--- src/rtl/muldiv_pkg.sv ---
// Shared types for the HI/LO multiply/divide unit: opcodes, FSM states, latency limits.
package muldiv_pkg;

  typedef enum logic [2:0] {
    OP_MULT  = 3'd0,
    OP_MULTU = 3'd1,
    OP_DIV   = 3'd2,
    OP_DIVU  = 3'd3,
    OP_MTHI  = 3'd4,
    OP_MTLO  = 3'd5
  } op_t;

  typedef enum logic [1:0] {
    ST_IDLE,
    ST_MUL,
    ST_DIV,
    ST_FIX
  } state_t;

  localparam int unsigned MUL_LATENCY_MIN = 1;
  localparam int unsigned MUL_LATENCY_MAX = 4;

endpackage

--- src/rtl/div_iter.sv ---
// Unsigned radix-2 restoring divider core: one quotient bit per step, last_o flags the final step.
module div_iter #(
  parameter int WIDTH = 32
) (
  input  logic             clk_i,
  input  logic             reset_i,
  input  logic             en_i,
  input  logic             load_i,
  input  logic             step_i,
  input  logic [WIDTH-1:0] dividend_i,
  input  logic [WIDTH-1:0] divisor_i,
  output logic [WIDTH-1:0] quotient_o,
  output logic [WIDTH-1:0] remainder_o,
  output logic             last_o
);

  localparam int CW = $clog2(WIDTH);

  logic [CW-1:0]    cnt_q, cnt_d;
  logic [WIDTH-1:0] rem_q, rem_d;
  logic [WIDTH-1:0] quo_q, quo_d;
  logic [WIDTH-1:0] dvs_q, dvs_d;
  logic [WIDTH:0]   rem_sh, diff;

  always_comb begin
    rem_d  = rem_q;
    quo_d  = quo_q;
    dvs_d  = dvs_q;
    cnt_d  = cnt_q;
    rem_sh = {rem_q, quo_q[WIDTH-1]};
    diff   = rem_sh - {1'b0, dvs_q};
    if (load_i) begin
      rem_d = '0;
      quo_d = dividend_i;
      dvs_d = divisor_i;
      cnt_d = CW'(WIDTH - 1);
    end else if (step_i) begin
      // quo_q doubles as the dividend shift register; its MSB feeds the partial remainder
      if (!diff[WIDTH]) begin
        rem_d = diff[WIDTH-1:0];
        quo_d = {quo_q[WIDTH-2:0], 1'b1};
      end else begin
        rem_d = rem_sh[WIDTH-1:0];
        quo_d = {quo_q[WIDTH-2:0], 1'b0};
      end
      cnt_d = cnt_q - CW'(1);
    end
  end

  always_ff @(posedge clk_i) begin
    if (reset_i) begin
      cnt_q <= '0;
      rem_q <= '0;
      quo_q <= '0;
      dvs_q <= '0;
    end else if (en_i) begin
      cnt_q <= cnt_d;
      rem_q <= rem_d;
      quo_q <= quo_d;
      dvs_q <= dvs_d;
    end
  end

  assign quotient_o  = quo_q;
  assign remainder_o = rem_q;
  assign last_o      = (cnt_q == '0);

endmodule

--- src/rtl/muldiv_unit.sv ---
// MIPS HI/LO owner: pipelined MULT/MULTU, iterative DIV/DIVU, MTHI/MTLO.
//   state | meaning
//   IDLE  | accepting start; MTHI/MTLO complete here
//   MUL   | product travelling down the pipeline
//   DIV   | one quotient bit per cycle
//   FIX   | apply signs (or divide-by-zero result) and write HI/LO
module muldiv_unit
  import muldiv_pkg::*;
#(
  parameter int WIDTH       = 32,
  parameter int MUL_LATENCY = 2
) (
  input  logic             clk,
  input  logic             reset,
  input  logic             clock_enable,
  input  logic             start,
  input  op_t              op,
  input  logic [WIDTH-1:0] operand_a,
  input  logic [WIDTH-1:0] operand_b,
  output logic             busy,
  output logic             done,
  output logic             div_by_zero,
  output logic [WIDTH-1:0] hi,
  output logic [WIDTH-1:0] lo
);

  localparam int LAT = (MUL_LATENCY < int'(MUL_LATENCY_MIN)) ? int'(MUL_LATENCY_MIN) :
                       (MUL_LATENCY > int'(MUL_LATENCY_MAX)) ? int'(MUL_LATENCY_MAX) : MUL_LATENCY;
  localparam logic [1:0] MUL_CNT_INIT = 2'(LAT - 1);

  state_t           state_q, state_d;
  logic [1:0]       mul_cnt_q, mul_cnt_d;
  logic [WIDTH-1:0] hi_q, hi_d, lo_q, lo_d, dvd_q, dvd_d;
  logic             done_q, done_d, dz_q, dz_d;
  logic             q_neg_q, q_neg_d, r_neg_q, r_neg_d;

  logic [2*WIDTH-1:0] ext_a, ext_b, prod;
  logic [2*WIDTH-1:0] pipe_q [LAT];
  logic               mul_sgn, div_sgn, div_load, div_step, div_last;
  logic [WIDTH-1:0]   mag_a, mag_b, div_quo, div_rem;

  always_comb begin
    mul_sgn = (op == OP_MULT);
    div_sgn = (op == OP_DIV);
    ext_a   = {{WIDTH{mul_sgn & operand_a[WIDTH-1]}}, operand_a};
    ext_b   = {{WIDTH{mul_sgn & operand_b[WIDTH-1]}}, operand_b};
    prod    = ext_a * ext_b;
    mag_a   = (div_sgn && operand_a[WIDTH-1]) ? -operand_a : operand_a;
    mag_b   = (div_sgn && operand_b[WIDTH-1]) ? -operand_b : operand_b;
  end

  div_iter #(.WIDTH(WIDTH)) u_div_iter (
    .clk_i       (clk),
    .reset_i     (reset),
    .en_i        (clock_enable),
    .load_i      (div_load),
    .step_i      (div_step),
    .dividend_i  (mag_a),
    .divisor_i   (mag_b),
    .quotient_o  (div_quo),
    .remainder_o (div_rem),
    .last_o      (div_last)
  );

  always_comb begin
    state_d   = state_q;
    mul_cnt_d = mul_cnt_q;
    hi_d      = hi_q;
    lo_d      = lo_q;
    dvd_d     = dvd_q;
    dz_d      = dz_q;
    q_neg_d   = q_neg_q;
    r_neg_d   = r_neg_q;
    done_d    = 1'b0;
    div_load  = 1'b0;
    div_step  = 1'b0;
    case (state_q)
      ST_IDLE: begin
        if (start) begin
          dz_d = 1'b0;
          case (op)
            OP_MULT, OP_MULTU: begin
              state_d   = ST_MUL;
              mul_cnt_d = MUL_CNT_INIT;
            end
            OP_DIV, OP_DIVU: begin
              if (operand_b == '0) begin
                dz_d    = 1'b1;
                dvd_d   = operand_a;
                state_d = ST_FIX;
              end else begin
                div_load = 1'b1;
                q_neg_d  = div_sgn & (operand_a[WIDTH-1] ^ operand_b[WIDTH-1]);
                r_neg_d  = div_sgn & operand_a[WIDTH-1];
                state_d  = ST_DIV;
              end
            end
            OP_MTHI: hi_d = operand_a;
            OP_MTLO: lo_d = operand_a;
            default: ;
          endcase
        end
      end
      ST_MUL: begin
        if (mul_cnt_q == 2'd0) begin
          hi_d    = pipe_q[LAT-1][2*WIDTH-1:WIDTH];
          lo_d    = pipe_q[LAT-1][WIDTH-1:0];
          done_d  = 1'b1;
          state_d = ST_IDLE;
        end else begin
          mul_cnt_d = mul_cnt_q - 2'd1;
        end
      end
      ST_DIV: begin
        div_step = 1'b1;
        if (div_last) state_d = ST_FIX;
      end
      ST_FIX: begin
        // dz_q can only be set here by the divide-by-zero issue that led to FIX
        if (dz_q) begin
          hi_d = dvd_q;
          lo_d = '1;
        end else begin
          lo_d = q_neg_q ? -div_quo : div_quo;
          hi_d = r_neg_q ? -div_rem : div_rem;
        end
        done_d  = 1'b1;
        state_d = ST_IDLE;
      end
      default: state_d = ST_IDLE;
    endcase
  end

  always_ff @(posedge clk) begin
    if (reset) begin
      state_q   <= ST_IDLE;
      mul_cnt_q <= '0;
      hi_q      <= '0;
      lo_q      <= '0;
      dvd_q     <= '0;
      dz_q      <= 1'b0;
      q_neg_q   <= 1'b0;
      r_neg_q   <= 1'b0;
      done_q    <= 1'b0;
      for (int k = 0; k < LAT; k++) pipe_q[k] <= '0;
    end else if (clock_enable) begin
      state_q   <= state_d;
      mul_cnt_q <= mul_cnt_d;
      hi_q      <= hi_d;
      lo_q      <= lo_d;
      dvd_q     <= dvd_d;
      dz_q      <= dz_d;
      q_neg_q   <= q_neg_d;
      r_neg_q   <= r_neg_d;
      done_q    <= done_d;
      pipe_q[0] <= prod;
      for (int k = 1; k < LAT; k++) pipe_q[k] <= pipe_q[k-1];
    end
  end

  assign busy        = (state_q != ST_IDLE);
  assign done        = done_q;
  assign div_by_zero = dz_q;
  assign hi          = hi_q;
  assign lo          = lo_q;

endmodule

--- config.mk ---
export PLATFORM = ihp-sg13g2
export DESIGN_NAME = muldiv_unit
export DESIGN_NICKNAME = d
export VERILOG_FILES = /design/src/rtl/muldiv_pkg.sv /design/src/rtl/div_iter.sv /design/src/rtl/muldiv_unit.sv
export SDC_FILE = /design/constraint.sdc
export NUM_CORES = 2
export LEC_CHECK = 0
export BUFFER_PORTS_ARGS = -buffer_cell sg13g2_buf_2
export CAP_MARGIN = 20
export CORE_ASPECT_RATIO = 1.25
export CORE_MARGIN = 20
export CORE_UTILIZATION = 40
export DETAILED_ROUTE_END_ITERATION = 16
export PLACE_DENSITY = 0.66
export SLEW_MARGIN = 20
export SYNTH_ARGS = -nofsm -noshare
export SYNTH_HDL_FRONTEND = slang
export SYNTH_SLANG_ARGS = --single-unit
--- constraint.sdc ---
create_clock -name clk -period 4.93 [get_ports clk]
set_input_delay 0.2465 -clock clk [delete_from_list [all_inputs] [get_ports clk]]
set_output_delay 0.2465 -clock clk [all_outputs]
set_load 0.02 [all_outputs]
* After elaboration in Yosys (flattened, before gate mapping)
Memory sizes are Yosys's and may differ from the RTL's. Index checks and enable logic that the tools add are counted.
Operators by class: divide/modulo/power cells 0, reduce and logical (&&, ||, !) cells 22, $add $sub $neg 7, $mul 1, magnitude comparators 0, mux-type cells 48, equality and inequality tests 16, bitwise operators 8, shifts and indexed selects 0
Operators by type and width (number):
- $mux W32 | 17
- $pmux W32 S3 | 2
- $mux W64 | 2
- $neg A32 Y32 | 4
- $mul A33 B33 Y64 | 1
- $sub A33 B32 Y33 | 1
- $logic_not A32 Y1 | 1
- $reduce_and A5 Y1 | 6
- $mux W1 | 15
- $mux W2 | 6
- $mux W5 | 2
- $ne A2 B2 Y1 const B | 4
- $pmux W2 S2 | 2
- $pmux W2 S4 | 1
- $eq A3 B2 Y1 const B | 2
- $eq A3 B3 Y1 const B | 2
- $ne A2 B1 Y1 const B | 3
- $reduce_bool A2 Y1 | 3
- $logic_not A5 Y1 | 1
- $sub A5 B1 Y5 const B | 1
- $and A1 B1 Y1 | 4
- $eq A2 B2 Y1 const B | 2
- $logic_not A2 Y1 | 2
- $reduce_and A2 Y1 | 2
- other kinds (13) | 16
Storage, ports and cells: RAM bits 128, bits of input ports 71, memory bits (read-only) 0, output and inout port bits 67, register bits after elaboration 205, word-level logic and storage cells 116, bits in latches 0, memories 1
Memory list:
- pipe_q | depth 2, bits a word 64, read ports 2, clocked after memory_dff 0, wr ports 2, RTL line muldiv_unit.sv:38 | logic [2*WIDTH-1:0] pipe_q [LAT];

* Depth between registers and ports, before layout
word-level depth 7, mapped depth 49, depth with buffers taken out 34

* By module
From an unflattened synthesis, not the netlist that was laid out.
Second synthesis, totals: cell total of the unflattened synthesis 12398, area total of the unflattened synthesis 140683.0 sq um
Modules (own cells, without submodules):
- muldiv_unit | sequential area each 11365.4 sq um, cells an instance 11465, area an instance 128062.3 sq um, instances 1
- div_iter | sequential area each 4947.9 sq um, cells an instance 933, area an instance 12620.7 sq um, instances 1

* Worst setup path after synthesis
Ideal clock, no wire load.
path type input to register, start point in operand_a[9], end point mem pipe_q[0][63] (netlist name), setup slack -0.156 ns, stages 42, library setup time 0.127 ns, required time 4.803 ns, path buffers 8, data arrival time 4.958 ns, cell sequence buf_4 buf_8 nand2_1 xnor2_1 xnor2_1 xor2_1 mux2_1 a221oi_1 xor2_1 xnor2_1 a221oi_1 or4_1 buf_4 or2_1 buf_1 nor2b_1 xnor2_1 xor2_1 [6 not listed] buf_2 a21oi_2 o21ai_1 a21o_1 a22oi_1 o21ai_1 buf_2 a221oi_1 buf_4 nor2_2 o21ai_1 nand3_1 o21ai_1 a22oi_1 o21ai_1 a22oi_1 xnor2_1 o21ai_1
RTL lines:
- start: declaration | RTL line muldiv_unit.sv:18 | input logic [WIDTH-1:0] operand_a,
- end: declaration | RTL line muldiv_unit.sv:38

==> flow_metrics.tcl <==
set metrics [dict create \
    hpwlAfterDp_um 294000 \
    rsz0062_at_grt "true" \
    finalMaxSlewViolations 0 \
    status "finished, violations left" \
    crit_path_start_kind "input pin" \
    hp-start "reset" \
    root_buffer "buf_16" \
    n_fill_cell 21800 \
    max_freq_mhz 171 \
    syn_area_per_cell_um2 11.2 \
    drive_gt1_share_pct 6.96 \
    cts_max_level 3 \
    relSlewSlack_pct 73.6 \
    die_area_um2 397000 \
    path_class "input pin to flip-flop" \
    fin_worst_skew_ns 0.00764 \
    syn_inst 12400 \
    maxCapViolations 0 \
    num_antenna_cells 0 \
    r2r-end "u_div_iter.remainder_o[1]$_SDFFE_PP0P_" \
    wire_per_inst_um 21.1 \
    cts_tree "done" \
    grtUsageTotal_pct 10.6 \
    gp_congestion 0.495 \
    drc 0 \
    timing.reg2reg.setup_slack_ns 0.13 \
    io_buffers 137 \
    ys_seq_elements 333 \
    yosysWarnings 1 \
    hold_buffers 0 \
    drv_fanout 0 \
    layout_common_cells "buf_1, nand2_1, xnor2_1" \
    dr_wl_metal4_um 25800 \
    holdPathEnd "hi[0]$_SDFFE_PP0P_" \
    drtIter0Drc 5345 \
    critPathMaxFanout 8 \
    setup_viol 22 \
    grt_max_degree 9 \
    avgViaCountPerCell 5.55 \
    crit_slowest_cell "or4_1" \
    cts.sinks 333 \
    drt-metal2-wl_um 182000 \
    whs_ns 0.186 \
    antenna_found_initial 4 \
    area_delta_synth_final_pct 21.7 \
    row_count 173 \
    taps 0 \
    critPathRequiredTime_ns 5.08 \
    fp.coreArea_um2 345000 \
    fin_crit_ns 5.84 \
    cts_buffer_depth 3 \
    grt-ovfl-total 0 \
    worst_pin_slew_ns 0.661 \
    clk_latency_ns 0.28 \
    end_kind "flip-flop" \
    tns_ns -10.76 \
    reg2reg_depth 36 \
    place_area_um2 164000 \
    min_path_type "input pin to flip-flop" \
    finalWirelength_um 340000 \
    die_width_um 568 \
    first_pass_iters 5 \
    synth_cell_types 37 \
    num_vias 89600 \
    final_common_cell "buf_1" \
    seq_area_um2 16300 \
    cp.arrival_ns 5.99 \
    holdPathStages 2 \
    timing.rr.start "u_div_iter.remainder_o[1]$_SDFFE_PP0P_" \
    min_period_over_period_pct 119 \
    final_area_um2 169000 \
    setup_ws_ns -0.913 \
    grt_pass1_wl_um 526000 \
    die_h_um 700 \
    violations "negative setup slack" \
    cts_buffers 51 \
    critical-path-max-stage-delay_ns 0.30 \
    io-pin-count 138 \
    grt_pass1_vias 82000 \
    ant_nets 0 \
    final_nets 16200 \
    path_clk_slew_ns 0.03 \
    initial_utilization_pct 40.4 \
    syn-cell-area_um2 139000 \
    preCtsSetupSlack_ns -1.12 \
    crit_path_frequent_cell "buf_1" \
    hold_viol_final 0 \
    wl_metal3_um 132000 \
    multi_input_area_um2 105000 \
    seq_area_frac_synth_pct 11.7 \
]
==> routing by layer <==
metal	vias up	part of all wire, %	global-route usage [%]
Metal5	-	0.066	0.0153
Metal4	20	7.6	0.778
Metal3	2820	39	15.3
Metal2	39000	53	27.6
Metal1	47800	-	-
==> state kept, by name (all words and copies together) (netlist names) <==
| register | count |
|---|---|
| done | 1 |
| u_div_iter.cnt_q | 5 |
| state_q | 2 |
| u_div_iter.dvs_q | 32 |
| mul_cnt_q | 2 |
| u_div_iter.quotient_o | 32 |
| u_div_iter.remainder_o | 32 |
| r_neg_q | 1 |
| dvd_q | 32 |
| q_neg_q | 1 |
| div_by_zero | 1 |
| pipe_q | 128 |
| lo | 32 |
| hi | 32 |
==> worst max-delay path by stage <==
stage,depth (start not counted),endpoint,startpoint,slack [ns]
6_report,57,pipe_q[0][29]$_SDFFCE_PN0P_,operand_b[6],-0.91
5_1_grt,59,pipe_q[0][29]$_SDFFCE_PN0P_,operand_a[5],-1.34
4_1_cts,41,pipe_q[0][63]$_SDFFCE_PN0P_,operand_a[6],-0.58
3_5_place_dp,41,pipe_q[0][63]$_SDFFCE_PN0P_,operand_b[15],-1.12
3_3_place_gp,44,pipe_q[0][63]$_SDFFCE_PN0P_,operand_b[15],-1.10
2_1_floorplan,42,pipe_q[0][63]$_SDFFCE_PN0P_,operand_a[9],-0.1
==> synth_stat cells (all sizes together) <==
master | n | area share (%)
a21o | 232 | 2.1
a21oi | 943 | 6.2
a221oi | 118 | 1.2
a22oi | 276 | 2.2
and2 | 265 | 1.7
and3 | 92 | 0.84
and4 | 34 | 0.35
buf | 1558 | 12
dfrbpq | 333 | 12
inv | 263 | 1.0
mux2 | 67 | 0.87
nand2 | 2087 | 11
nand2b | 242 | 1.6
nand3 | 184 | 1.2
nand3b | 33 | 0.30
nand4 | 241 | 1.9
nor2 | 1037 | 5.4
nor2b | 233 | 1.5
nor3 | 199 | 1.3
nor4 | 55 | 0.48
o21ai | 1181 | 7.7
or2 | 238 | 1.6
or3 | 60 | 0.55
or4 | 25 | 0.26
tiehi | 1 | 0.0052
xnor2 | 1798 | 19
xor2 | 626 | 6.5
==> final cells by class <==
| class | count | area share (%) |
|---|---|---|
| Inverter | 263 | 0.848 |
| Tie cell | 333 | 1.43 |
| Clock buffer | 58 | 1.54 |
| Timing Repair Buffer | 4877 | 24.3 |
| Multi-Input combinational cell | 10300 | 62.2 |
| Sequential cell | 333 | 9.63 |
==> per-stage QoR <==
stage | utilization, % | std cells
global placement | 47.4 | 15800
detailed placement | 47.5 | 15800
CTS | 48.6 | 16000
finish | 49.1 | 16100
global route | 49.1 | 16100
floorplan | - | 12800
==> logic make-up after synthesis <==
family          after synthesis  share of synthesized area, %
simple gates               5025                          29.9
other cells                   1                       0.00521
flops                       333                          11.7
buf+inv                    1821                          12.9
compound gates             2750                          19.4
xor+xnor                   2424                          25.3
mux                          67                         0.873
==> critical path, delay by kind of cell <==
| family | cells | cell delay [ns] |
|---|---|---|
| compound gates | 5 | 0.60 |
| xor+xnor | 7 | 1.14 |
| simple gates | 9 | 1.30 |
| buf+inv | 36 | 2.68 |
==> repair_timing <==
| item | in CTS | in global routing |
|---|---|---|
| endpoints found under the setup margin | 18 | 63 |
| pin swaps | 103 | 286 |
| setup buffers | 115 | 117 |
| hold endpoints to repair | 0 | 0 |
| resized for setup | 99 | 199 |
Power is left out: the tool's default activity adds up to more than one toggle a clock period on the data nets, which glitch-free logic cannot reach.
